$ cat src/rtl/fifo_uart_tx.sv
// fifo_uart_tx: pulls bytes from a synchronous FIFO and sends them as 8N1 UART frames,
// with an optional even-parity bit.
module fifo_uart_tx #(
    parameter int CLKS_PER_BIT = 4,
    parameter bit PARITY_EN    = 0
) (
    input  logic       clk,
    input  logic       rst,
    input  logic       fifo_empty,
    input  logic [7:0] fifo_data,
    output logic       fifo_ren,
    output logic       tx,
    output logic       busy,
    output logic       frame_done
);
    typedef enum logic [2:0] {IDLE, READ, LATCH, START, DATA, PARITY, STOP} state_t;
    state_t state, next;
    logic [15:0] baud;
    logic [2:0] idx;
    logic [7:0] shreg;
    logic armed;
    logic bit_end;
    assign bit_end = baud == 16'(CLKS_PER_BIT - 1);
    // armed keeps IDLE from reading on the first edge after reset release
    always_ff @(posedge clk or posedge rst) begin
        if (rst) begin
            state      <= IDLE;
            baud       <= '0;
            idx        <= '0;
            shreg      <= '0;
            frame_done <= 1'b0;
            armed      <= 1'b0;
        end else begin
            state      <= next;
            armed      <= 1'b1;
            frame_done <= state == STOP && bit_end;
            baud       <= (state inside {START, DATA, PARITY, STOP}) && !bit_end ? baud + 16'd1 : '0;
            if (state == LATCH) shreg <= fifo_data;
            if (state == DATA && bit_end) idx <= idx + 3'd1;
        end
    end
    always_comb begin
        next = state;
        case (state)
            IDLE:    next = armed && !fifo_empty ? READ : IDLE;
            READ:    next = LATCH;
            LATCH:   next = START;
            START:   next = bit_end ? DATA : START;
            DATA:    next = bit_end && idx == 3'd7 ? (PARITY_EN ? PARITY : STOP) : DATA;
            PARITY:  next = bit_end ? STOP : PARITY;
            STOP:    next = bit_end ? IDLE : STOP;
            default: next = IDLE;
        endcase
    end
    assign fifo_ren = state == READ;
    assign busy     = state != IDLE;
    assign tx       = state == START ? 1'b0 : state == DATA ? shreg[idx] : state == PARITY ? ^shreg : 1'b1;
endmodule

$ cat config.mk
export PLATFORM = ihp-sg13g2
export DESIGN_NAME = fifo_uart_tx
export DESIGN_NICKNAME = d
export VERILOG_FILES = /design/src/rtl/fifo_uart_tx.sv
export SDC_FILE = /design/constraint.sdc
export NUM_CORES = 1
export LEC_CHECK = 0
export BUFFER_PORTS_ARGS = -buffer_cell sg13g2_buf_2
export CAP_MARGIN = 20
export CORE_MARGIN = 25
export CORE_UTILIZATION = 40
export DETAILED_ROUTE_END_ITERATION = 10
export HOLD_SLACK_MARGIN = 0.03
export PLACE_DENSITY = 0.58
export SYNTH_ARGS = -nofsm -noshare
export SYNTH_HDL_FRONTEND = slang
export SYNTH_SLANG_ARGS = --single-unit
$ cat constraint.sdc
create_clock -name clk -period 1.17 [get_ports clk]
set_input_delay 0.117 -clock clk [delete_from_list [all_inputs] [get_ports clk]]
set_output_delay 0.117 -clock clk [all_outputs]
set_load 0.005 [all_outputs]
### Yosys cells after proc, flatten, opt, wreduce, memory -nomap -nowiden

Cells that the tools add are included.

* input port bits: 11
* register bits: 32
* output and inout bits: 4
* logic and storage cells: 40

* add/sub/neg operators: 2
* equal/unequal tests: 8
* muxes and demuxes: 12
* reductions and logical operators: 11
* magnitude comparators: 1

Operator list (count)
* $pmux W3 S7: 1
* $add A16 B1 Y16 const B: 1
* $eq A16 B2 Y1 const B: 1
* $mux W16: 1
* $eq A3 B3 Y1 const B: 4
* $reduce_xor A8 Y1: 1
* $eq A3 B2 Y1 const B: 2
* $mux W3: 2
* $logic_and A1 B1 Y1: 5
* $mux W1: 5
* $lt A3 B4 Y1 const B: 1
* $mux W2: 2
* $reduce_bool A4 Y1: 1
* $add A3 B1 Y3 const B: 1
* $bmux W1 S3: 1
* $eq A3 B1 Y1 const B: 1
* $logic_not A3 Y1: 1
* $reduce_bool A3 Y1: 1
* $logic_not A1 Y1: 2

### Depth between registers and ports, before layout

Gate-level depths: netlist of the first run.

* depth after elaboration: 4
* gate-level depth with buffers: 7
* mapped depth without buffers: 5

### Worst setup path before layout of the first run

OpenSTA, ideal clock, no wires.

* kind: flip-flop to flip-flop
* start point: reg baud[1]
* end point: reg baud[15]
* cell stages (with the launch flop): 6
* library setup time: 119 ps
* data required time: 1051 ps
* setup slack: 141 ps
* buffers on the path: 0
* period minus slack after synthesis: 1029 ps
* data arrival time: 910 ps
* path through: dfrbpq_1 > nand4_1 > or4_1 > nor4_2 > xnor2_1 > nor2_1

* longest elaborated chain between the ends: 4
* elaborated cells on any way between the ends: 5
* those cells by class: add/sub: 1; eq/ne: 1; mux: 1; reduce/logical: 2

RTL lines
* start, declared: line 18 `logic [15:0] baud;`
* start signal, assigned: line 37 `baud <= (state inside {START, DATA, PARITY, STOP}) && !bit_end ? baud + 16'd1 : '0;`
* branches (longest 3 deep; another with $add A16 B1 Y16)
* $mux W16 *: line 37

Every way passes the cells marked *.
A chain may end at the register's enable or synchronous reset.

### Worst setup path in the final report of the first run

* start point: reg shreg[2]
* end point: out tx

* longest elaborated chain between the ends: 4
* elaborated cells on any way between the ends: 6
* those cells by class: mux: 5; reduce/logical: 1

RTL lines
* start, declared: line 20 `logic [7:0] shreg;`
* start signal, assigned: line 38 `if (state == LATCH) shreg <= fifo_data;`
* $bmux W1 S3 / $reduce_xor A8 Y1 (equally long branches): line 57 `assign tx = state == START ? 1'b0 : state == DATA ? shreg[idx] : state == PARITY ? ^shreg : 1'b1;`
* $mux W1 (not written as such): line 57
* $mux W1 * (2 in series): line 57
* end, declared: line 12 `output logic tx,`

Every way passes the cells marked *; elsewhere a longest branch is shown, timed or not. The select of a mux whose other input is x is not followed.

==> impl_metrics.tcl, run 1 <==
set metrics [dict create \
    post-dp-hpwl_mm 3.390 \
    synth-main-ff-cell "dfrbpq_1" \
    place_congestion 0.4722 \
    grt-ovfl-total 0 \
    wl_metal3_mm 1.914 \
    first_pass_iters 4 \
    r2r_start "baud[7]" \
    drt-total-wl_mm 4.548 \
    drc 0 \
    fin_util 0.4866 \
    syn_nets 167 \
    setup_viol 0 \
    hold_viol_final 0 \
    wl_metal2_mm 2.590 \
    rows 22 \
    nWellTaps 0 \
    numCtsBuffers 9 \
    grt_pass1_wl_mm 7.308 \
    final_layout_size_suffix_gt1_frac 0.2400 \
    startpoint_type "register" \
    power_mw 2.955 \
    dr_wl_metal4_um 43 \
    yosys-top-cells-area "dfrbpq_1 (53%), xnor2_1 (7.4%), mux2_1 (6.2%), nor2_1 (5.4%), xor2_1 (4.4%)" \
    fmax_ghz 0.8751 \
    netlist_area_um2 2948 \
    die_h_um 135.9 \
    grt_usage 0.03676 \
    clk_pin_slew_ps 40 \
    final_antenna_net_count 0 \
    synth_top_area_cell "dfrbpq_1" \
    slew_violations 0 \
    min_period_ps 1143 \
    endpoint_kind "primary output" \
    fin_ws_ps 27.29 \
    wl_per_cell_um 22.74 \
    fp.dieArea_um2 18460 \
    power_density_nw_per_um2 859.6 \
    numPortBuffers 14 \
    ys_seq_area_frac 0.5317 \
    ys_types 24 \
    cts-htree-levels 3 \
    start_util 0.4173 \
    via_count 1142 \
    maxCapViolations 0 \
    critical-path-slowest-cell "dfrbpq_2" \
    die_w_um 135.9 \
    grt_max_degree 9 \
    skew_ps 4.619 \
    ys_warn_count 1 \
    critical_path.cell_chain "xor2_1 -> xnor2_1 -> xnor2_1 -> nor3_2 -> nor3_2 -> buf_2" \
    root_buffer "buf_4" \
    area_growth_pct 16.62 \
    fin_crit_sh 0.9767 \
    cts.sinks 32 \
    placed_area_um2 3184 \
    synth.most_common_cell "dfrbpq_1" \
    slew_headroom 0.8748 \
    drt_iter0_markers 48 \
    yosys.area.top_type_share 0.5317 \
    avgSynthCellArea_um2 18.90 \
    cts_tree "done" \
    syn_inst 156 \
    p_leak_nw 240.7 \
    critPathArrivalTime_ps 1030 \
    pre_cts_slack_ps 27.91 \
    peakVddDrop_mv 10.07 \
    tightestPinTransition_ps 314.0 \
    coreArea_um2 7065 \
    clock_path_buffers 2 \
    cpPeakStageDelay_ps 200 \
    min-delay-path-class "input pin to register" \
    ys_seq_elements 32 \
    drv_fanout 0 \
    rsz0062_at_grt "true" \
    crit_start "shreg[2]" \
    crit_required_ps 1050 \
    cp_max_fo 3 \
    holdCritStartpoint "fifo_data[1]" \
    antennaDiodeCount 0 \
    crit_type "register to primary output" \
    ios 15 \
    fill_cells 420 \
    drt-vias-per-instance 5.710 \
    grt_pass1_vias 1254 \
    final_cell_area_um2 3438 \
    ys_top_cells_by_count "dfrbpq_1 (32), nor2_1 (22), xnor2_1 (15)" \
    insertion_delay_ps 220 \
    status "finished clean" \
    nNetsFinal 213 \
    antenna_found_initial 0 \
]
==> power breakdown <==
part           total, mW  internal (mW)  switching [mW]
clock network      0.523          0.280           0.242
registers           1.77           1.67          0.0910
logic              0.667          0.334           0.334
total               2.96           2.29           0.667
==> path summary, 6_finish.rpt <==
| check | to | slack, ps | depth (start not counted) |
|---|---|---|---|
| setup / recovery | tx | 30 | 6 |
| hold / removal | shreg[1] | 90 | 2 |
| setup reg to reg | state[1] | 70 | 6 |
| hold reg to reg | frame_done | 320 | 1 |
| max in group asynchronous | frame_done | 630 | 4 |
| min in group asynchronous | shreg[6] | 170 | 2 |
==> cell families (layout without fill, tap and decap cells) <==
group | count (synthesis) | after routing | synth area share
simple gates | 65 | 65 | 0.2031
compound gates | 8 | 8 | 0.02462
mux | 12 | 12 | 0.08738
other cells | 1 | 1 | 0.002462
flops | 32 | 32 | 0.5317
buf+inv | 14 | 58 | 0.03262
xor+xnor | 24 | 24 | 0.1182
==> final cells by class <==
class | instances | area [um2] | share of cell area
Clock buffer | 9 | 130.6 | 0.03799
Multi-Input combinational cell | 109 | 1339 | 0.3894
Inverter | 9 | 48.99 | 0.01425
Sequential cell | 32 | 1582 | 0.4602
Tie cell | 1 | 7.258 | 0.002111
Timing Repair Buffer | 40 | 330.2 | 0.09604
==> metrics by stage <==
stage                     instances  setup TNS [ps]  hold slack [ps]
final                           200               0            89.84
after global routing            200          -128.1            68.50
after CTS                       196               0            78.14
after detailed placement        186               0            303.8
after global placement          186               0            296.5
after floorplan                 156               0            248.3
==> worst max-delay path, delay by kind of cell, from the launching register on <==
kind	cells	cell delay [ps]
xor gates and xnor gates	3	360
DFF	1	200
and+or+nand+nor	2	160
buffers and inverters	1	90
==> cells in the final DEF (no fill, tap or decap) <==
| master | count |
|---|---|
| nand3_1 | 5 |
| nand2b_1 | 3 |
| nand2_1 | 9 |
| nand4_1 | 7 |
| or2_1 | 1 |
| nor3_1 | 4 |
| inv_1 | 9 |
| dfrbpq_1 | 24 |
| nand2_2 | 2 |
| o21ai_1 | 3 |
| nor3_2 | 4 |
| dfrbpq_2 | 8 |
| buf_4 | 10 |
| nor2_1 | 22 |
| tiehi | 1 |
| a21oi_1 | 5 |
| buf_2 | 18 |
| buf_1 | 21 |
| xor2_1 | 9 |
| mux2_1 | 10 |
| mux4_1 | 2 |
| nor4_2 | 6 |
| xnor2_1 | 15 |
| and2_1 | 1 |
| or4_1 | 1 |
==> flip-flops by register name (all words and copies together) (netlist names) <==
signal      flops
state           3
armed           1
idx             3
shreg           8
baud           16
frame_done      1
==> what timing repair did <==
action	in CTS	in global routing
hold buffers	0	0
hold endpoints to repair	0	0
setup endpoints to repair	1	19
pin swaps	3	9
setup buffers	1	4
resized for setup	10	10
==> routing by layer <==
metal   global-route usage  up-vias  share of wire
Metal5                   0        -              0
Metal3             0.06001        5           0.42
Metal2             0.09035      494           0.57
Metal1                   -      643              -
Metal4                   0        0         0.0095
Power figures use the tool's default switching activity.
==> run 2: changes to the inputs <==
Settings changed: CTS_BUF_LIST set to sg13g2_buf_4 sg13g2_buf_8, PLACE_DENSITY 0.58 to unset, PLACE_DENSITY_LB_ADDON set to 0.1.
==> run 2 against run 1 <==
Combinational power is 8.8% higher. Largest power group unchanged. Core utilization is 1.3 points higher. Global-route usage grew 0.16 points. Worst setup slack got worse by 0.69 ps. Power is 2.4% higher. First-iteration DRC count is 46% higher.
==> impl_metrics.tcl, run 2 (synthesized netlist as in run 1, its figures left out) <==
set metrics [dict create \
    status "finished clean" \
    fmax_ghz 0.8746 \
    min_period_ps 1143 \
    cts-htree-levels 3 \
    reg2reg_to "idx[1]" \
    placed_area_um2 3155 \
    grt_max_degree 9 \
    r2r_start "baud[13]" \
    grt-ovfl-total 0 \
    p_leak_nw 236.3 \
    skew_ps 5.518 \
    antenna_found_initial 0 \
    fin_cells 208 \
    antennaDiodeCount 0 \
    clock_path_buffers 2 \
    regArea_um2 1598 \
    final_layout_size_suffix_gt1_frac 0.2837 \
    r2r_cells 5 \
    power_mw 3.026 \
    area_growth_pct 19.63 \
    insertion_delay_ps 230 \
    die_w_um 135.9 \
    largest_register_ffs 16 \
    final_antenna_net_count 0 \
    grt_usage 0.03838 \
    fp.dieArea_um2 18460 \
    hold_viol_final 0 \
    holdCritStartpoint "fifo_data[0]" \
    nNetsFinal 221 \
    rsz0062_at_grt "true" \
    post-dp-hpwl_mm 3.381 \
    coreArea_um2 7065 \
    setup_viol 0 \
    place_congestion 0.4722 \
    maxCapViolations 0 \
    drt-total-wl_mm 4.723 \
    slew_headroom 0.8701 \
    fill_cells 417 \
    place_inst 182 \
    final_cell_area_um2 3527 \
    drt-vias-per-instance 5.827 \
    cp_max_fo 4 \
    root_buffer "buf_4" \
    die_h_um 135.9 \
    ff2ff_setup_slack_ps 30 \
    drv_fanout 0 \
    fin_crit_sh 0.9773 \
    numPortBuffers 14 \
    cts_hold_buffers 0 \
    startpoint_type "register" \
    tightestPinTransition_ps 325.7 \
    whs_path_depth 2 \
    grt_pass1_vias 1278 \
    mostFrequentLayoutCell "buf_1" \
    drt_iter0_markers 70 \
    crit_required_ps 1050 \
    ios 15 \
    wl_per_cell_um 22.71 \
    numCtsBuffers 9 \
    endpoint_kind "primary output" \
    slew_violations 0 \
    crit_type "register to primary output" \
    power_density_nw_per_um2 857.9 \
    peakVddDrop_mv 4.950 \
    multi_input_area_um2 1346 \
    cts_tree "done" \
    first_pass_iters 4 \
    min-delay-path-class "input pin to register" \
    rows 22 \
    largest-register "baud" \
    clk_pin_slew_ps 40 \
    drc 0 \
    reg.largest.list "baud x16, shreg x8" \
    min_to "shreg[0]" \
    grt_pass1_wl_mm 7.516 \
    cts.sinks 32 \
    via_count 1212 \
    final_cell_mix "buf_1 (29), nor2_1 (22), dfrbpq_2 (17), buf_2 (17)" \
    start_util 0.4173 \
    nWellTaps 0 \
    critPathArrivalTime_ps 1030 \
]
-- run 2: how the worst max path moves through the flow --
stage / start / to / cells after the start / slack [ps]
2_1_floorplan: baud[1] / baud[15] / 5 / 140
3_5_place_dp: baud[1] / state[0] / 7 / 10
6_report: idx[1] / tx / 5 / 30
4_1_cts: shreg[6] / tx / 6 / -5
5_1_grt: baud[4] / idx[1] / 5 / -80
3_3_place_gp: baud[4] / state[1] / 6 / 50
-- run 2: what timing repair did --
action / in CTS / in global routing
setup buffers: 10 / 7
pin swaps: 5 / 7
hold endpoints to repair: 0 / 0
endpoints found under the setup margin: 2 / 22
resized for setup: 10 / 20
cloned: 0 / 0
-- run 2: per-stage QoR --
stage / hold slack, ps / worst slack (ps) / TNS, ps / utilization
after floorplan: 248.3 / 141.3 / 0 / -
after global placement: 309.2 / 48.93 / 0 / 0.4466
after detailed placement: 309.8 / 12.64 / 0 / 0.4466
after CTS: 72.35 / -5.500 / -5.500 / 0.4792
after global routing: 66.01 / -77.91 / -217.1 / 0.4992
final: 81.42 / 26.60 / 0 / 0.4992
-- run 2: routing by layer --
layer   vias up  track usage  wire (um)
Metal5        -            0          0
Metal4        0            0         61
Metal3       12      0.05805       1864
Metal2      537       0.1003       2797
Metal1      663            -          -
-- run 2: report_power, final --
part           switching (mW)  internal, mW  total [mW]
registers              0.0851          1.68        1.77
clock network           0.251         0.280       0.532
logic                   0.354         0.373       0.726
-- run 2: layout make-up --
| class | instances | share of cell area |
|---|---|---|
| Clock buffer | 9 | 0.03704 |
| Inverter | 9 | 0.01440 |
| Multi-Input combinational cell | 109 | 0.3817 |
| Sequential cell | 32 | 0.4532 |
| Tie cell | 1 | 0.002058 |
| Timing Repair Buffer | 48 | 0.1116 |
-- run 2: worst max-delay path, cell delays in order, from the launching register on --
cell and delay [ps]:
dfrbpq_2 220, mux4_1 240, mux2_1 130, nor3_2 80, nor3_2 50, buf_2 90
==> run 3: changes to the inputs <==
Settings changed: HOLD_SLACK_MARGIN 0.03 to 0.12.
==> run 3 against run 2 <==
Clock skew hardly changed. Register-to-register slack about the same. Via count rose by 3.1%. Core utilization is 1.8 points higher. Die area is the same. Sequential power is essentially flat. Flip-flop and latch count stayed put. Worst setup slack better by 1.9 ps. Non-clock buffer count rose by 8. Wire length up 3.0%. Sequential share of layout area down 1.6 points. Critical path type unchanged.
==> impl_metrics.tcl, run 3 (synthesized netlist as in run 1, its figures left out) <==
set metrics [dict create \
    clock_path_buffers 2 \
    maxCapViolations 0 \
    start_util 0.4173 \
    mostFrequentLayoutCell "buf_1" \
    fmax_ghz 0.8761 \
    final_cell_mix "buf_1 (29), nor2_1 (22), dfrbpq_2 (17), buf_2 (17)" \
    coreArea_um2 7065 \
    pre_cts_slack_ps 12.64 \
    hold_ws_ps 153.2 \
    clkPwrFrac 0.175 \
    fp.dieArea_um2 18460 \
    antenna_found_initial 0 \
    clk_pin_slew_ps 40 \
    fin_crit_sh 0.9756 \
    cts-htree-levels 3 \
    drv_fanout 0 \
    fin_util 0.5177 \
    sequentialPowerShare 0.581 \
    fin_ws_ps 28.52 \
    pwr-share-comb 0.245 \
    critPathArrivalTime_ps 1020 \
    grt_usage 0.03972 \
    slew_violations 0 \
    cts.sinks 32 \
    nNetsFinal 229 \
    hold_viol_final 0 \
    power_density_nw_per_um2 832.6 \
    reg.largest.list "baud x16, shreg x8" \
    die_h_um 135.9 \
    grt-ovfl-total 0 \
    crit_required_ps 1050 \
    startpoint_type "register" \
    rsz0062_at_grt "true" \
    p_sw_frac 0.2283 \
    post-dp-hpwl_mm 3.381 \
    drc 0 \
    first_pass_iters 4 \
    endpoint_kind "primary output" \
    via_count 1250 \
    slew_headroom 0.8688 \
    skew_ps 5.462 \
    peakVddDrop_mv 7.539 \
    rows 22 \
    final_layout_size_suffix_gt1_frac 0.2731 \
    largest-register "baud" \
    p_switching_mw 0.6954 \
    tightestPinTransition_ps 328.9 \
    power.internal_mw 2.350 \
    wl_per_cell_um 22.51 \
    grt_pass1_wl_mm 7.812 \
    status "finished clean" \
    drt-vias-per-instance 5.787 \
    drt_iter0_markers 63 \
    min-delay-path-class "input pin to asynchronous set/reset pin" \
    final_antenna_net_count 0 \
    drt-total-wl_mm 4.863 \
    p_leak_nw 230.8 \
    area_growth_pct 24.06 \
    setup_viol 0 \
    insertion_delay_ps 220 \
    cp_max_fo 4 \
    fill_cells 409 \
    largest_register_ffs 16 \
    root_buffer "buf_4" \
    numPortBuffers 14 \
    ios 15 \
    antennaDiodeCount 0 \
    numCtsBuffers 9 \
    min_period_ps 1141 \
    place_congestion 0.4722 \
    die_w_um 135.9 \
    nWellTaps 0 \
    crit_type "register to primary output" \
    grt_pass1_vias 1331 \
    cts_tree "done" \
    grt_max_degree 9 \
]
[run 3: cell types whose count changed in the layout (fill, tap and decap cells not counted), sizes merged]
cell,previous run,this run
dlygate4sd3,0,8
[run 3: cell type report]
cell class | count | area [um2] | share of cell area
flip-flops and latches | 32 | 1598 | 0.4370
repair buffers | 56 | 524.4 | 0.1434
tie cells | 1 | 7.258 | 0.001984
clock buffers | 9 | 130.6 | 0.03571
multi-input cells | 109 | 1346 | 0.3681
inverters | 9 | 50.80 | 0.01389
[run 3: power by group through the flow]
stage	registers [mW]	clock network [mW]	logic [mW]
floorplan	1.73	0	0.483
global placement	1.76	0	0.597
detailed placement	1.77	0	0.604
CTS	1.76	0.542	0.675
global route	1.78	0.592	0.829
finish	1.77	0.532	0.745
[run 3: worst paths after layout]
| kind | cells after the start | end | slack (ps) | start |
|---|---|---|---|---|
| max | 5 | tx | 30 | idx[1] |
| min | 2 | baud[15] | 150 | rst |
| max reg2reg | 5 | idx[1] | 40 | baud[13] |
| min reg2reg | 1 | frame_done | 300 | state[0] |
| max in group asynchronous | 3 | baud[5] | 710 | rst |
| min in group clk | 5 | state[0] | 210 | fifo_empty |
[run 3: timing repair]
item	CTS	global route
setup endpoints to repair	2	22
hold buffers	8	0
gates resized for setup	10	20
setup buffers	10	7
endpoints found under the hold margin	8	0
pin swaps	5	7
[run 3: per-stage QoR]
step / instances / TNS, ps / area, um2 / total power [mW]
4_1_cts: 209 / -5.500 / 3516 / 2.974
5_1_grt: 216 / -217.2 / 3658 / 3.200
6_report: 216 / 0 / 3658 / 3.046
2_1_floorplan: 156 / 0 / 2948 / 2.216
3_3_place_gp: 182 / 0 / 3155 / 2.359
3_5_place_dp: 182 / 0 / 3155 / 2.371
[run 3: per-layer routing]
layer   global-route usage  routed length, um  share of wire
Metal4                   0                 75          0.015
Metal2              0.1037               2851           0.59
Metal3             0.06021               1929           0.40
Metal5                   0                  7         0.0014
[run 3: critical path: stages (launching register included)]
cell	delay (ps)
dfrbpq_2	220
mux4_1	240
mux2_1	130
nor3_2	80
nor3_2	50
buf_2	80
